[config.mk]
export PLATFORM = asap7
export DESIGN_NAME = apb_gpio_bank
export DESIGN_NICKNAME = d
export VERILOG_FILES = /design/src/rtl/gpio_pkg.sv /design/src/rtl/gpio_edge_sync.sv /design/src/rtl/apb_gpio_bank.sv
export SDC_FILE = /design/constraint.sdc
export NUM_CORES = 1
export LEC_CHECK = 0
export BUFFER_PORTS_ARGS = -buffer_cell BUFx3_ASAP7_75t_R
export CAP_MARGIN = 10
export CORE_MARGIN = 2
export CORE_UTILIZATION = 55
export CORNER = TC
export CTS_BUF_LIST = BUFx8_ASAP7_75t_R
export DETAILED_ROUTE_END_ITERATION = 10
export PLACE_DENSITY_LB_ADDON = 0.15
export SYNTH_ARGS = -nofsm -noshare
export SYNTH_HDL_FRONTEND = slang
export SYNTH_SLANG_ARGS = --single-unit
[constraint.sdc]
# times in ps, capacitances in fF
create_clock -name pclk -period 300 [get_ports pclk]
set_clock_uncertainty 15 [all_clocks]
set_input_delay 45 -clock pclk [delete_from_list [all_inputs] [get_ports pclk]]
set_output_delay 45 -clock pclk [all_outputs]
set_load 10 [all_outputs]
[src/rtl/gpio_pkg.sv]
// Shared definitions for the GPIO expander banks: register map and APB FSM encoding.
package gpio_pkg;

  localparam int unsigned GPIO_DATA_WIDTH = 8;

  localparam logic [2:0] REG_DIR      = 3'd0;
  localparam logic [2:0] REG_OUT      = 3'd1;
  localparam logic [2:0] REG_IN       = 3'd2;
  localparam logic [2:0] REG_IRQ_EN   = 3'd3;
  localparam logic [2:0] REG_EDGE     = 3'd4;
  localparam logic [2:0] REG_IRQ_STAT = 3'd5;
  localparam logic [2:0] REG_ID       = 3'd6;

  typedef enum logic [1:0] {
    IDLE   = 2'd0,
    SETUP  = 2'd1,
    ACCESS = 2'd2,
    DONE   = 2'd3
  } apb_state_e;

endpackage

[src/rtl/gpio_edge_sync.sv]
// Pad input synchronizer with previous-value flop and per-bit polarity edge detect.
module gpio_edge_sync
  import gpio_pkg::*;
#(
  parameter int unsigned DATA_WIDTH = GPIO_DATA_WIDTH
) (
  input  logic                  i_clk,
  input  logic                  i_rst,
  input  logic [DATA_WIDTH-1:0] i_gpio,
  input  logic [DATA_WIDTH-1:0] i_edge_pol,
  input  logic                  i_mask,
  output logic [DATA_WIDTH-1:0] o_in_sync,
  output logic [DATA_WIDTH-1:0] o_edge_pulse
);

  logic [DATA_WIDTH-1:0] r_sync1;
  logic [DATA_WIDTH-1:0] r_sync2;
  logic [DATA_WIDTH-1:0] r_prev;
  logic [DATA_WIDTH-1:0] w_rise;
  logic [DATA_WIDTH-1:0] w_fall;

  always_ff @(posedge i_clk or posedge i_rst) begin
    if (i_rst) begin
      r_sync1 <= '0;
      r_sync2 <= '0;
      r_prev  <= '0;
    end else begin
      r_sync1 <= i_gpio;
      r_sync2 <= r_sync1;
      r_prev  <= r_sync2;
    end
  end

  always_comb begin
    w_rise       = r_sync2 & ~r_prev;
    w_fall       = ~r_sync2 & r_prev;
    o_edge_pulse = '0;
    if (!i_mask) begin
      o_edge_pulse = (w_rise & i_edge_pol) | (w_fall & ~i_edge_pol);
    end
  end

  assign o_in_sync = r_sync2;

endmodule

[src/rtl/apb_gpio_bank.sv]
// APB responder for one 8-bit GPIO bank: direction/output/input registers,
// edge-detect interrupt status, configurable wait states and unmapped-address error.
module apb_gpio_bank
  import gpio_pkg::*;
#(
  parameter int unsigned DATA_WIDTH  = GPIO_DATA_WIDTH,
  parameter int unsigned ADDR_WIDTH  = 3,
  parameter int unsigned WAIT_STATES = 0,
  parameter logic [DATA_WIDTH-1:0] BANK_ID = DATA_WIDTH'(8'hA0)
) (
  input  logic                  pclk,
  input  logic                  preset,
  input  logic                  psel,
  input  logic                  penable,
  input  logic                  pwrite,
  input  logic [ADDR_WIDTH-1:0] paddr,
  input  logic [DATA_WIDTH-1:0] pwdata,
  output logic [DATA_WIDTH-1:0] prdata,
  output logic                  pready,
  output logic                  pslverr,
  input  logic [DATA_WIDTH-1:0] gpio_in,
  output logic [DATA_WIDTH-1:0] gpio_out,
  output logic [DATA_WIDTH-1:0] gpio_oe,
  output logic                  irq
);

  localparam logic [ADDR_WIDTH-1:0] A_DIR  = ADDR_WIDTH'(REG_DIR);
  localparam logic [ADDR_WIDTH-1:0] A_OUT  = ADDR_WIDTH'(REG_OUT);
  localparam logic [ADDR_WIDTH-1:0] A_IN   = ADDR_WIDTH'(REG_IN);
  localparam logic [ADDR_WIDTH-1:0] A_EN   = ADDR_WIDTH'(REG_IRQ_EN);
  localparam logic [ADDR_WIDTH-1:0] A_EDGE = ADDR_WIDTH'(REG_EDGE);
  localparam logic [ADDR_WIDTH-1:0] A_STAT = ADDR_WIDTH'(REG_IRQ_STAT);
  localparam logic [ADDR_WIDTH-1:0] A_ID   = ADDR_WIDTH'(REG_ID);

  apb_state_e            r_state, w_state_d;
  logic [1:0]            r_cnt, w_cnt_d;
  logic                  r_pready, r_pslverr, r_irq, r_edge_mask;
  logic [DATA_WIDTH-1:0] r_prdata, r_dir, r_out, r_irq_en, r_edge, r_stat;
  logic [DATA_WIDTH-1:0] w_in_sync, w_edge_pulse, w_rdata, w_clr;
  logic                  w_ready_d, w_commit, w_wr, w_addr_ok;

  gpio_edge_sync #(
    .DATA_WIDTH(DATA_WIDTH)
  ) u_edge_sync (
    .i_clk       (pclk),
    .i_rst       (preset),
    .i_gpio      (gpio_in),
    .i_edge_pol  (r_edge),
    .i_mask      (r_edge_mask),
    .o_in_sync   (w_in_sync),
    .o_edge_pulse(w_edge_pulse)
  );

  always_comb begin
    w_state_d = r_state;
    w_cnt_d   = r_cnt;
    unique case (r_state)
      IDLE:   if (psel && !penable) w_state_d = SETUP;
      SETUP: begin
        if (psel) begin
          w_state_d = ACCESS;
          w_cnt_d   = 2'(WAIT_STATES);
        end else begin
          w_state_d = IDLE;
        end
      end
      ACCESS: begin
        if (r_cnt == 2'd0)          w_state_d = DONE;
        else if (!(psel && penable)) w_state_d = IDLE;
        else                         w_cnt_d   = r_cnt - 2'd1;
      end
      DONE:   w_state_d = (psel && !penable) ? SETUP : IDLE;
    endcase
  end

  // Outputs are registered, so the pready cycle is predicted from the next state/count.
  assign w_ready_d = (w_state_d == ACCESS) && (w_cnt_d == 2'd0);
  assign w_commit  = (r_state == ACCESS) && (r_cnt == 2'd0);
  assign w_wr      = w_commit && pwrite;
  assign w_addr_ok = (paddr <= A_ID);
  assign w_clr     = (w_wr && (paddr == A_STAT)) ? pwdata : '0;

  always_comb begin
    w_rdata = '0;
    if      (paddr == A_DIR)  w_rdata = r_dir;
    else if (paddr == A_OUT)  w_rdata = r_out;
    else if (paddr == A_IN)   w_rdata = w_in_sync;
    else if (paddr == A_EN)   w_rdata = r_irq_en;
    else if (paddr == A_EDGE) w_rdata = r_edge;
    else if (paddr == A_STAT) w_rdata = r_stat;
    else if (paddr == A_ID)   w_rdata = BANK_ID;
  end

  always_ff @(posedge pclk or posedge preset) begin
    if (preset) begin
      r_state     <= IDLE;
      r_cnt       <= '0;
      r_pready    <= 1'b0;
      r_pslverr   <= 1'b0;
      r_prdata    <= '0;
      r_dir       <= '0;
      r_out       <= '0;
      r_irq_en    <= '0;
      r_edge      <= '0;
      r_stat      <= '0;
      r_irq       <= 1'b0;
      r_edge_mask <= 1'b0;
    end else begin
      r_state   <= w_state_d;
      r_cnt     <= w_cnt_d;
      r_pready  <= w_ready_d;
      r_pslverr <= w_ready_d && !w_addr_ok;
      r_prdata  <= (w_ready_d && !pwrite) ? w_rdata : '0;
      if (w_wr) begin
        if (paddr == A_DIR)  r_dir    <= pwdata;
        if (paddr == A_OUT)  r_out    <= pwdata;
        if (paddr == A_EN)   r_irq_en <= pwdata;
        if (paddr == A_EDGE) r_edge   <= pwdata;
      end
      // Polarity change can look like an edge for one cycle; mask it.
      r_edge_mask <= w_wr && (paddr == A_EDGE);
      r_stat      <= (r_stat & ~w_clr) | w_edge_pulse;
      r_irq       <= |(r_stat & r_irq_en);
    end
  end

  assign pready   = r_pready;
  assign pslverr  = r_pslverr;
  assign prdata   = r_prdata;
  assign gpio_oe  = r_dir;
  assign gpio_out = r_out;
  assign irq      = r_irq;

endmodule

[Yosys cells after proc, flatten, opt, wreduce, memory -nomap -nowiden]
Index checks and enable logic that the tools add are counted.
Widths: inputs -> output; s select.
Operators by class
  add/sub/neg operators: 1
  $lt $le $gt $ge: 1
  eq/ne operators: 10
  mux-type cells: 20
  bitwise gates (word level): 12
  reduce and logical (&&, ||, !) cells: 21
Operators by type and width (count)
  $mux 8: 10
  $and 8x8->8: 6
  $not 8->8: 4
  $or 8x8->8: 2
  $mux 2: 7
  $eq 3x3->1 const B: 3
  $logic_and 1x1->1: 9
  $pmux 2 s4: 1
  $reduce_and 2->1: 4
  $reduce_or 8->1: 1
  $eq 2x2->1 const B: 3
  $eq 3x2->1 const B: 2
  $logic_not 2->1: 3
  $pmux 2 s2: 1
  $eq 3x1->1 const B: 1
  $le 3x3->1 const B: 1
  $logic_not 1->1: 3
  $logic_not 3->1: 1
  $eq 2x1->1 const B: 1
  $sub 2x1->2 const B: 1
  $mux 1: 1
Word-level totals
  register bits after elaboration: 80
  input bits: 24
  output and inout port bits: 27

[Depth between registers and ports, before layout]
Gate-level depths: netlist of the first run.
  depth in word-level cells: 9
  depth in mapped cells: 7
  mapped depth without buffers: 4

[Cells and area by module]
From an unflattened synthesis of the first run, not the netlist that was laid out.
Unflattened totals
  cells, all modules: 385
  area total of the unflattened synthesis: 55.900 um2
Modules (own cells, without submodules)
  apb_gpio_bank: instances 1, cells an instance 302, area an instance 42.836 um2, sequential area each 21.228 um2
  gpio_edge_sync: instances 1, cells an instance 83, area an instance 13.064 um2, sequential area each 9.098 um2

[Least setup slack after synthesis of the first run]
No wires, ideal clock.
  path type: register to register
  start: register r_state[1]
  end: register r_edge[0]
  setup time: 19.0 ps
  arrival time: 228.2 ps
  setup slack: 37.9 ps
  stages on the path, launching flop included: 6
  buffers on the path: 1
  period minus slack after synthesis: 262.1 ps
  cells stage by stage: DFFASRHQNx1 > INVx1 > AND5x2 > BUFx3 > AO21x1 > OA21x2
On the way
  cells in the longest elaborated chain, start to end: 4
Ends and longest elaborated chain
  start, declared: RTL line apb_gpio_bank.sv:35  | apb_state_e r_state, w_state_d;
  start signal, assigned: RTL line apb_gpio_bank.sv:109  | r_state <= w_state_d;
  $eq 2x2->1: RTL line apb_gpio_bank.sv:78  | assign w_commit = (r_state == ACCESS) && (r_cnt == 2'd0);
  $logic_and 1x1->1: RTL line apb_gpio_bank.sv:78
  $logic_and 1x1->1: RTL line apb_gpio_bank.sv:79  | assign w_wr = w_commit && pwrite;
  $reduce_and 2->1 (no source line)
  end signal, assigned: RTL line apb_gpio_bank.sv:118  | if (paddr == A_EDGE) r_edge <= pwdata;
  end, declared: RTL line apb_gpio_bank.sv:38  | logic [DATA_WIDTH-1:0] r_prdata, r_dir, r_out, r_irq_en, r_edge, r_stat;
No other way between the ends.
A chain may end at the register's enable or synchronous reset.

[Final worst setup path of the first run]
  start: register r_state[0]
  end: register r_edge[2]
Same word-level chain as after synthesis.

==> results of run 1 <==
flip-flops by register name (all words and copies together) (netlist names):
| signal | cells |
|---|---|
| u_edge_sync.o_in_sync | 8 |
| pready | 1 |
| r_edge_mask | 1 |
| prdata | 8 |
| r_edge | 8 |
| r_state | 2 |
| u_edge_sync.r_prev | 8 |
| r_stat | 8 |
| r_irq_en | 8 |
| r_cnt | 2 |
| pslverr | 1 |
| gpio_oe | 8 |
| gpio_out | 8 |
| u_edge_sync.r_sync1 | 8 |
| irq | 1 |
cell usage in the layout, fill, tap and decap left out:
master	n
AND2x2	10
AND2x4	1
AND3x1	22
AND4x1	2
AND5x1	1
AND5x2	2
AO21x1	35
AO221x1	1
AO22x1	3
AO32x1	5
AO33x2	2
AOI21x1	2
AOI221x1	1
BUFx2	21
BUFx3	64
BUFx6f	2
BUFx8	10
DFFASRHQNx1	80
INVx1	84
INVx2	2
INVx3	2
NAND2x1	12
NOR2x1	7
OA211x2	7
OA21x2	43
OA31x2	2
OAI21x1	9
OAI22x1	5
OR2x2	1
OR3x1	34
OR4x1	3
OR5x1	2
TIEHIx1	80
through the flow:
step,std cells,cell area (sq um),setup slack (ps),hold slack (ps)
finish,631,70.5,24.8,3.04
global route,631,70.5,15.9,1.04
CTS,627,70.2,24.6,1.54
detailed placement,594,66.9,27.1,31.9
global placement,594,66.9,27.6,31.7
floorplan,475,60.8,31.2,19.6
per-layer routing:
layer	wire, um	GRT usage	vias up
M1	-	-	1552
M2	433	0.168	2338
M3	599	0.150	312
M4	148	0.0270	44
M5	48	0.0260	0
M6	0	0	0
M7	0	0	-
worst paths after layout:
kind | from | end | slack [ps] | depth (start not counted)
worst max-delay path | r_state[0]$_DFF_PP0_ | r_edge[2]$_DFFE_PP0P_ | 25 | 4
worst min-delay path | pwdata[2] | r_edge[2]$_DFFE_PP0P_ | 3 | 2
worst max register to register | r_state[0]$_DFF_PP0_ | r_edge[2]$_DFFE_PP0P_ | 25 | 4
worst min register to register | u_edge_sync.r_sync1[7]$_DFF_PP0_ | u_edge_sync.o_in_sync[7]$_DFF_PP0_ | 28 | 1
max in group asynchronous | preset | gpio_oe[0]$_DFFE_PP0P_ | 215 | 3
min in group asynchronous | preset | u_edge_sync.o_in_sync[4]$_DFF_PP0_ | 6 | 3
worst max-delay path, delay by kind of cell (launching register included):
family / cells / cell delay [ps]
AO/OA/AOI/OAI: 1 / 36
AND/OR/NAND/NOR: 3 / 130
flip-flops: 1 / 73
power by group through the flow:
stage / clock [mW] / sequential [mW] / combinational [mW]
after floorplan: 0 / 0.379 / 0.331
after global placement: 0 / 0.381 / 0.408
after detailed placement: 0 / 0.382 / 0.411
after CTS: 0.228 / 0.376 / 0.416
after global routing: 0.240 / 0.379 / 0.433
final: 0.227 / 0.375 / 0.417
final cells by class:
class,count,area share
Multi-Input combinational cell,212,0.304
Timing Repair Buffer,87,0.105
Sequential cell,80,0.430
Clock buffer,10,0.0248
Clock inverter,6,0.00475
Inverter,82,0.0511
Tap cell,74,0.0306
Tie cell,80,0.0496
logic make-up (layout without fill, tap and decap cells):
family                 after synthesis  in the layout  share of synthesized area
DFF                                 80             80                      0.529
buffers and inverters              103            185                     0.0959
other                                1             80                   0.000763
and+or+nand+nor                     97             97                      0.159
AOI/OAI and AO/OA                  115            115                      0.215
==> impl_metrics.tcl, run 1 <==
set metrics [dict create \
    drt_iter0_markers 131 \
    cpPeakStageDelay_ps 73 \
    cts.sinks 80 \
    cts_tree "built" \
    cp_slowest_cell "DFFASRHQNx1" \
    final.period_utilization 0.917 \
    grt_max_degree 81 \
    switching_share 0.384 \
    synthCells 396 \
    gp_congestion 0.593 \
    portBuffers 50 \
    numCtsBuffers 9 \
    h-tree-depth 3 \
    netlist.area_leader.share 0.529 \
    ys_warn_count 1 \
    hold_path.class "in -> reg" \
    grt_pass1_vias 3741 \
    clock_tree.buffer_depth 2 \
    synth-seq-cells 80 \
    seqCellArea_sq_um 30.3 \
    io_pins 51 \
    synth-main-ff-cell "DFFASRHQNx1" \
    multiInputGateArea_sq_um 21.4 \
    cp_cell_sequence "AND2x2 -> AND5x2 -> NAND2x1 -> OA21x2" \
    synth_area_sq_um 57.3 \
    antennaDiodeCount 0 \
    critPathCaptureType "flop" \
    critical_path_class "reg -> reg" \
    critPathMaxFanout 10 \
    p_switching_mw 0.391 \
    grt_setup_unrepaired "no" \
    clkSlewWorstSetupHoldPaths_ps 16 \
    via_per_inst 6.73 \
    period_needed_ps 275 \
    share_comb_of_total_power 0.409 \
    die-area_sq_um 202 \
    clkPwrFrac 0.223 \
    nets 576 \
    internal-power_mw 0.628 \
    drt_wl_total_um 1230 \
    critPathRequiredTime_ps 321 \
    maxCapViolations 0 \
    netlist_top_cells_count "INVx1, DFFASRHQNx1, OA21x2, AO21x1, OR3x1" \
    dp_hpwl_um 879 \
    die_w_um 14.2 \
    ctsResizeCount 0 \
    cts_root_buf "BUFx8" \
    final_max_slew_viol_count 0 \
    drc 0 \
    ys_types 31 \
    drive_gt1_frac 0.303 \
    area.growth.synth_to_final_pct 23.1 \
    maxSlewHeadroom 0.540 \
    tightestPinTransition_ps 147 \
    cp-start-kind "flop" \
    finalHoldViolCount 0 \
    grt-ovfl-total 0 \
    worstSkewPairLatency_ps 54 \
    synthTopCellsByArea "DFFASRHQNx1, OA21x2, INVx1" \
    core_sq_um 101 \
    synthArstFlopShare 1.00 \
    grt_pass1_wl_um 1930 \
    drt-pass1-iter-count 4 \
    postCtsHoldBufs 17 \
    initial_core_util 0.565 \
    die_h_um 14.2 \
    setup_viol 0 \
    vias 4246 \
    outcome "complete, no violations" \
    std_cell_rows 37 \
    ir_drop_mv 6.60 \
    critPathArrivalTime_ps 296 \
    avgSynthCellArea_sq_um 0.145 \
    grt_use_total 0.0757 \
    power_frac_seq 0.368 \
    tns_ps 0 \
    power.total_mw 1.02 \
    p_leak_nw 50.1 \
    powerDensity_mw_per_mm2 14500 \
    synth.most_common_cell "INVx1" \
    yosys.area.top_type "DFFASRHQNx1" \
    utilization 0.696 \
    cts_setup_buffers 0 \
    antenna_left 0 \
    wl_per_cell_um 1.95 \
    synth-seq-area-share 0.529 \
    fillers 586 \
    max_freq_ghz 3.63 \
]
Power figures use the tool's default switching activity.
==> inputs of run 2 (changes only) <==
--- a/config.mk
+++ b/config.mk
@@ -7,7 +7,7 @@
 export LEC_CHECK = 0
 export BUFFER_PORTS_ARGS = -buffer_cell BUFx3_ASAP7_75t_R
 export CAP_MARGIN = 10
-export CORE_MARGIN = 2
+export CORE_MARGIN = 1
 export CORE_UTILIZATION = 55
 export CORNER = TC
 export CTS_BUF_LIST = BUFx8_ASAP7_75t_R
==> impl_metrics.tcl, run 2 (same netlist as run 1, synthesis figures left out) <==
set metrics [dict create \
    grt_use_total 0.0993 \
    numCtsBuffers 9 \
    cp_cell_sequence "INVx1 -> OR4x1 -> OR5x1 -> OA21x2" \
    crit_family "simple AND/OR/NAND/NOR gates" \
    maxSlewHeadroom 0.527 \
    ir_drop_mv 7.13 \
    drt_wl_total_um 1180 \
    die_h_um 12.2 \
    cts_setup_buffers 0 \
    critical_path_class "reg -> reg" \
    cp_slowest_cell "DFFASRHQNx1" \
    cts_root_buf "BUFx8" \
    maxCapViolations 0 \
    die_w_um 12.2 \
    dp_hpwl_um 819 \
    utilization 0.691 \
    area.growth.synth_to_final_pct 22.2 \
    cp-start-kind "flop" \
    design_area_sq_um 70.0 \
    antenna_left 0 \
    power.total_mw 1.02 \
    drt_iter0_markers 136 \
    finalNonFillerCells 624 \
    worst-path-buf-inv 1 \
    core_sq_um 101 \
    use_m3 0.210 \
    max_freq_ghz 3.49 \
    grt_setup_unrepaired "no" \
    critPathCaptureType "flop" \
    p_leak_nw 49.6 \
    worstSkewPairLatency_ps 54 \
    cts.sinks 80 \
    outcome "complete, no violations" \
    layout_common_cells "INVx1, DFFASRHQNx1, TIEHIx1, BUFx3, OA21x2" \
    portBuffers 50 \
    period_needed_ps 287 \
    final_max_slew_viol_count 0 \
    reg2reg_slack_ps 13 \
    grt-ovfl-total 0 \
    clock_tree.buffer_depth 2 \
    io_pins 51 \
    nets 569 \
    dpl_cell_area_sq_um 66.6 \
    drc 0 \
    drive_gt1_frac 0.296 \
    critPathMaxFanout 9 \
    die-area_sq_um 149 \
    critPathArrivalTime_ps 318 \
    grt_max_degree 81 \
    hold_path.class "in -> reg" \
    grt_pass1_wl_um 1880 \
    cts_tree "built" \
    cpPeakStageDelay_ps 85 \
    antennaDiodeCount 0 \
    dp.cells 591 \
    initial_core_util 0.565 \
    finalHoldViolCount 0 \
    tightestPinTransition_ps 151 \
    h-tree-depth 3 \
    setup_viol 0 \
    via_per_inst 6.83 \
    grt_pass1_vias 3876 \
    clkSlewWorstSetupHoldPaths_ps 16 \
    tns_ps 0 \
    vias 4261 \
    drt-pass1-iter-count 6 \
    std_cell_rows 37 \
    powerDensity_mw_per_mm2 14600 \
    gp_congestion 0.569 \
    busiest_layer "M2" \
    critPathRequiredTime_ps 332 \
    final.period_utilization 0.956 \
    grt_util_m4 0.0233 \
    mostFrequentLayoutCell "INVx1" \
    use_m2 0.223 \
    wl_per_cell_um 1.90 \
]
## run 2: cell types whose count changed in the layout (fill, tap and decap cells not counted)
cell	change
INVx1	-1
BUFx6f	-1
BUFx2	-4
INVx3	-1
INVx2	+1
BUFx8	+1
BUFx3	-2
## run 2: power breakdown
group	internal [mW]	switching, mW
Clock	0.128	0.109
Sequential	0.334	0.0452
Combinational	0.170	0.235
## run 2: path summary, 6_finish.rpt
| check | depth (start not counted) | from | endpoint |
|---|---|---|---|
| worst max-delay path | 4 | r_state[0]$_DFF_PP0_ | gpio_out[2]$_DFFE_PP0P_ |
| worst min-delay path | 2 | pwdata[4] | r_edge[4]$_DFFE_PP0P_ |
| worst max register to register | 4 | r_state[0]$_DFF_PP0_ | gpio_out[2]$_DFFE_PP0P_ |
| worst min register to register | 1 | u_edge_sync.r_sync1[7]$_DFF_PP0_ | u_edge_sync.o_in_sync[7]$_DFF_PP0_ |
| max in group asynchronous | 3 | preset | gpio_oe[5]$_DFFE_PP0P_ |
| min in group asynchronous | 3 | preset | u_edge_sync.o_in_sync[4]$_DFF_PP0_ |
## run 2: worst register-to-register path: stages (launching register included)
cell and delay, ps:
DFFASRHQNx1 85, INVx1 26, OR4x1 39, OR5x1 77, OA21x2 40
## run 2: final cells by class
class,count,area [sq um]
fill,583,31.4
timing repair buffer,80,6.81
multi-input combinational,212,21.4
clock inverter,5,0.277
tie,80,3.50
inverter,82,3.60
sequential,80,30.3
clock buffer,11,1.92
tap,74,2.16
## run 2: per-layer routing
layer  part of all wire  wire (um)
M2                 0.34        401
M3                 0.51        605
M4                 0.12        142
M5                0.029         34
M6                    0          0
M7                    0          0
## run 2: timing repair
item / in CTS / in global routing
hold buffers: 17 / 0
gates resized for setup: 0 / 0
endpoints found under the hold margin: 9 / 0
## run 2: through the flow
| step | hold slack [ps] | setup WS [ps] |
|---|---|---|
| after floorplan | 19.6 | 31.2 |
| after global placement | 31.8 | 24.3 |
| after detailed placement | 32.4 | 20.6 |
| after CTS | 1.91 | 17.6 |
| after global routing | 0.432 | 7.31 |
| final | 2.18 | 13.2 |
==> inputs of run 3 (changes only) <==
--- a/config.mk
+++ b/config.mk
@@ -8,11 +8,12 @@
 export BUFFER_PORTS_ARGS = -buffer_cell BUFx3_ASAP7_75t_R
 export CAP_MARGIN = 10
 export CORE_MARGIN = 1
-export CORE_UTILIZATION = 55
+export CORE_UTILIZATION = 60
 export CORNER = TC
 export CTS_BUF_LIST = BUFx8_ASAP7_75t_R
 export DETAILED_ROUTE_END_ITERATION = 10
 export PLACE_DENSITY_LB_ADDON = 0.15
+export SETUP_SLACK_MARGIN = 40.0
 export SYNTH_ARGS = -nofsm -noshare
 export SYNTH_HDL_FRONTEND = slang
 export SYNTH_SLANG_ARGS = --single-unit
==> impl_metrics.tcl, run 3 (same netlist as run 1, synthesis figures left out) <==
set metrics [dict create \
    outcome "complete, no violations" \
    core_sq_um 91.9 \
    period_needed_ps 263 \
    switching_share 0.389 \
    clkPwrFrac 0.220 \
    maxSlewHeadroom 0.636 \
    finalNonFillerCells 627 \
    critPathMaxFanout 6 \
    finalHoldViolCount 0 \
    fillers 477 \
    setup_ws_ps 37.0 \
    grt_max_degree 39 \
    clkSlewWorstSetupHoldPaths_ps 17 \
    design_area_sq_um 71.1 \
    powerDensity_mw_per_mm2 14400 \
    io_pins 51 \
    cpPeakStageDelay_ps 78 \
    power_frac_seq 0.371 \
    die-area_sq_um 139 \
    critical_path_class "reg -> reg" \
    tns_ps 0 \
    clock_tree.buffer_depth 2 \
    p_switching_mw 0.397 \
    initial_core_util 0.624 \
    portBuffers 50 \
    mostFrequentLayoutCell "INVx1" \
    critPathCaptureType "flop" \
    internal-power_mw 0.623 \
    worstSetupEndpoint "r_irq_en[4]$_DFFE_PP0P_" \
    ir_drop_mv 5.57 \
    hold_path.class "in -> reg" \
    cp.depth 5 \
    grt_setup_unrepaired "yes" \
    final.period_utilization 0.877 \
    critPathRequiredTime_ps 332 \
    drc 0 \
    p_leak_nw 52.2 \
    die_h_um 11.8 \
    area.growth.synth_to_final_pct 24.0 \
    vias 4238 \
    final_max_slew_viol_count 0 \
    drive_gt1_frac 0.318 \
    h-tree-depth 3 \
    wl_per_cell_um 1.88 \
    cp-start-kind "flop" \
    dp.cells 586 \
    share_comb_of_total_power 0.409 \
    max_freq_ghz 3.80 \
    gp_congestion 0.585 \
    cts_tree "built" \
    antennaDiodeCount 0 \
    drt-pass1-iter-count 4 \
    r2r-end "r_irq_en[4]$_DFFE_PP0P_" \
    grt_pass1_vias 3873 \
    drt_wl_total_um 1180 \
    place_worst_setup_slack_ps 19.5 \
    drt_iter0_markers 146 \
    via_per_inst 6.76 \
    maxCapViolations 0 \
    crit-reg2reg-launch "r_cnt[0]$_DFF_PP0_" \
    reg2reg_slack_ps 37 \
    layout_common_cells "INVx1, DFFASRHQNx1, TIEHIx1, BUFx3, OA21x2" \
    dpl_cell_area_sq_um 66.5 \
    std_cell_rows 35 \
    setup.worst_path.start "r_cnt[0]$_DFF_PP0_" \
    cts_root_buf "BUFx8" \
    dp_hpwl_um 825 \
    worst-path-buf-inv 1 \
    cp_cell_sequence "NAND2x1 -> OR5x2 -> BUFx6f -> OR3x1 -> OA21x2" \
    numCtsBuffers 9 \
    cp_slowest_cell "DFFASRHQNx1" \
    grt-ovfl-total 0 \
    die_w_um 11.8 \
    crit_family "simple AND/OR/NAND/NOR gates" \
    cts.sinks 80 \
    worstSkewPairLatency_ps 54 \
    setup_viol 0 \
    grt_use_total 0.109 \
    tightestPinTransition_ps 117 \
    grt_pass1_wl_um 1910 \
    reg2regPathDepth 5 \
    antenna_left 0 \
    nets 577 \
    critPathArrivalTime_ps 295 \
]
[run 3: cell types whose count changed in the layout (fill, tap and decap cells not counted), moves of 2 or more]
cell and change:
INVx4 +2, BUFx2 +2, BUFx8 -2, BUFx6f +6, INVx1 -2, OR5x1 -2, OR5x2 +2
[run 3: what timing repair did]
action / in CTS / in global routing
pin swaps: 16 / 6
endpoints found under the hold margin: 28 / 1
resized for setup: 12 / 0
hold buffers: 18 / 1
setup endpoints to repair: 40 / 35
setup buffers: 5 / 1
gates cloned: 1 / 0
[run 3: layout make-up]
type	instances	area [sq um]	share of cell area
flip-flops and latches	80	30.3	0.427
multi-input cells	212	21.6	0.304
inverters	82	3.62	0.0509
clock inverters	6	0.452	0.00636
well taps	70	2.04	0.0287
repair buffers	88	7.95	0.112
tie cells	80	3.50	0.0492
clock buffers	9	1.57	0.0222
[run 3: per-layer routing]
metal,share of wire,track usage,wire length [um],up-vias
M1,-,-,-,1553
M2,0.32,0.243,377,2288
M3,0.50,0.226,594,347
M4,0.14,0.0336,163,48
M5,0.037,0.0348,43,2
M6,0,0,0,0
M7,0,0,0,-
[run 3: worst min-delay path by stage]
stage	start	end	cells after the start
finish	pwdata[0]	r_edge[0]$_DFFE_PP0P_	2
global route	pwdata[7]	r_edge[7]$_DFFE_PP0P_	2
CTS	pwdata[4]	r_edge[4]$_DFFE_PP0P_	2
detailed placement	u_edge_sync.r_sync1[5]$_DFF_PP0_	u_edge_sync.o_in_sync[5]$_DFF_PP0_	1
global placement	u_edge_sync.r_sync1[1]$_DFF_PP0_	u_edge_sync.o_in_sync[1]$_DFF_PP0_	1
floorplan	gpio_in[0]	u_edge_sync.r_sync1[0]$_DFF_PP0_	0
[run 3: worst register-to-register path, stage by stage, from the launching register on]
cell,delay [ps]
DFFASRHQNx1,78
NAND2x1,15
OR5x2,70
BUFx6f,31
OR3x1,30
OA21x2,18
[run 3: power by group through the flow]
stage	clock network (mW)	logic [mW]	registers (mW)
detailed placement	0	0.395	0.388
global placement	0	0.392	0.386
CTS	0.226	0.412	0.379
global route	0.235	0.433	0.382
floorplan	0	0.331	0.379
finish	0.224	0.417	0.378
[run 3: metrics by stage]
stage	hold slack, ps	total power, mW	util
4_1_cts	1.44	1.02	0.772
6_report	2.62	1.02	0.774
3_3_place_gp	31.7	0.778	0.724
3_5_place_dp	32.0	0.783	0.724
2_1_floorplan	19.6	0.710	-
5_1_grt	0.713	1.05	0.774
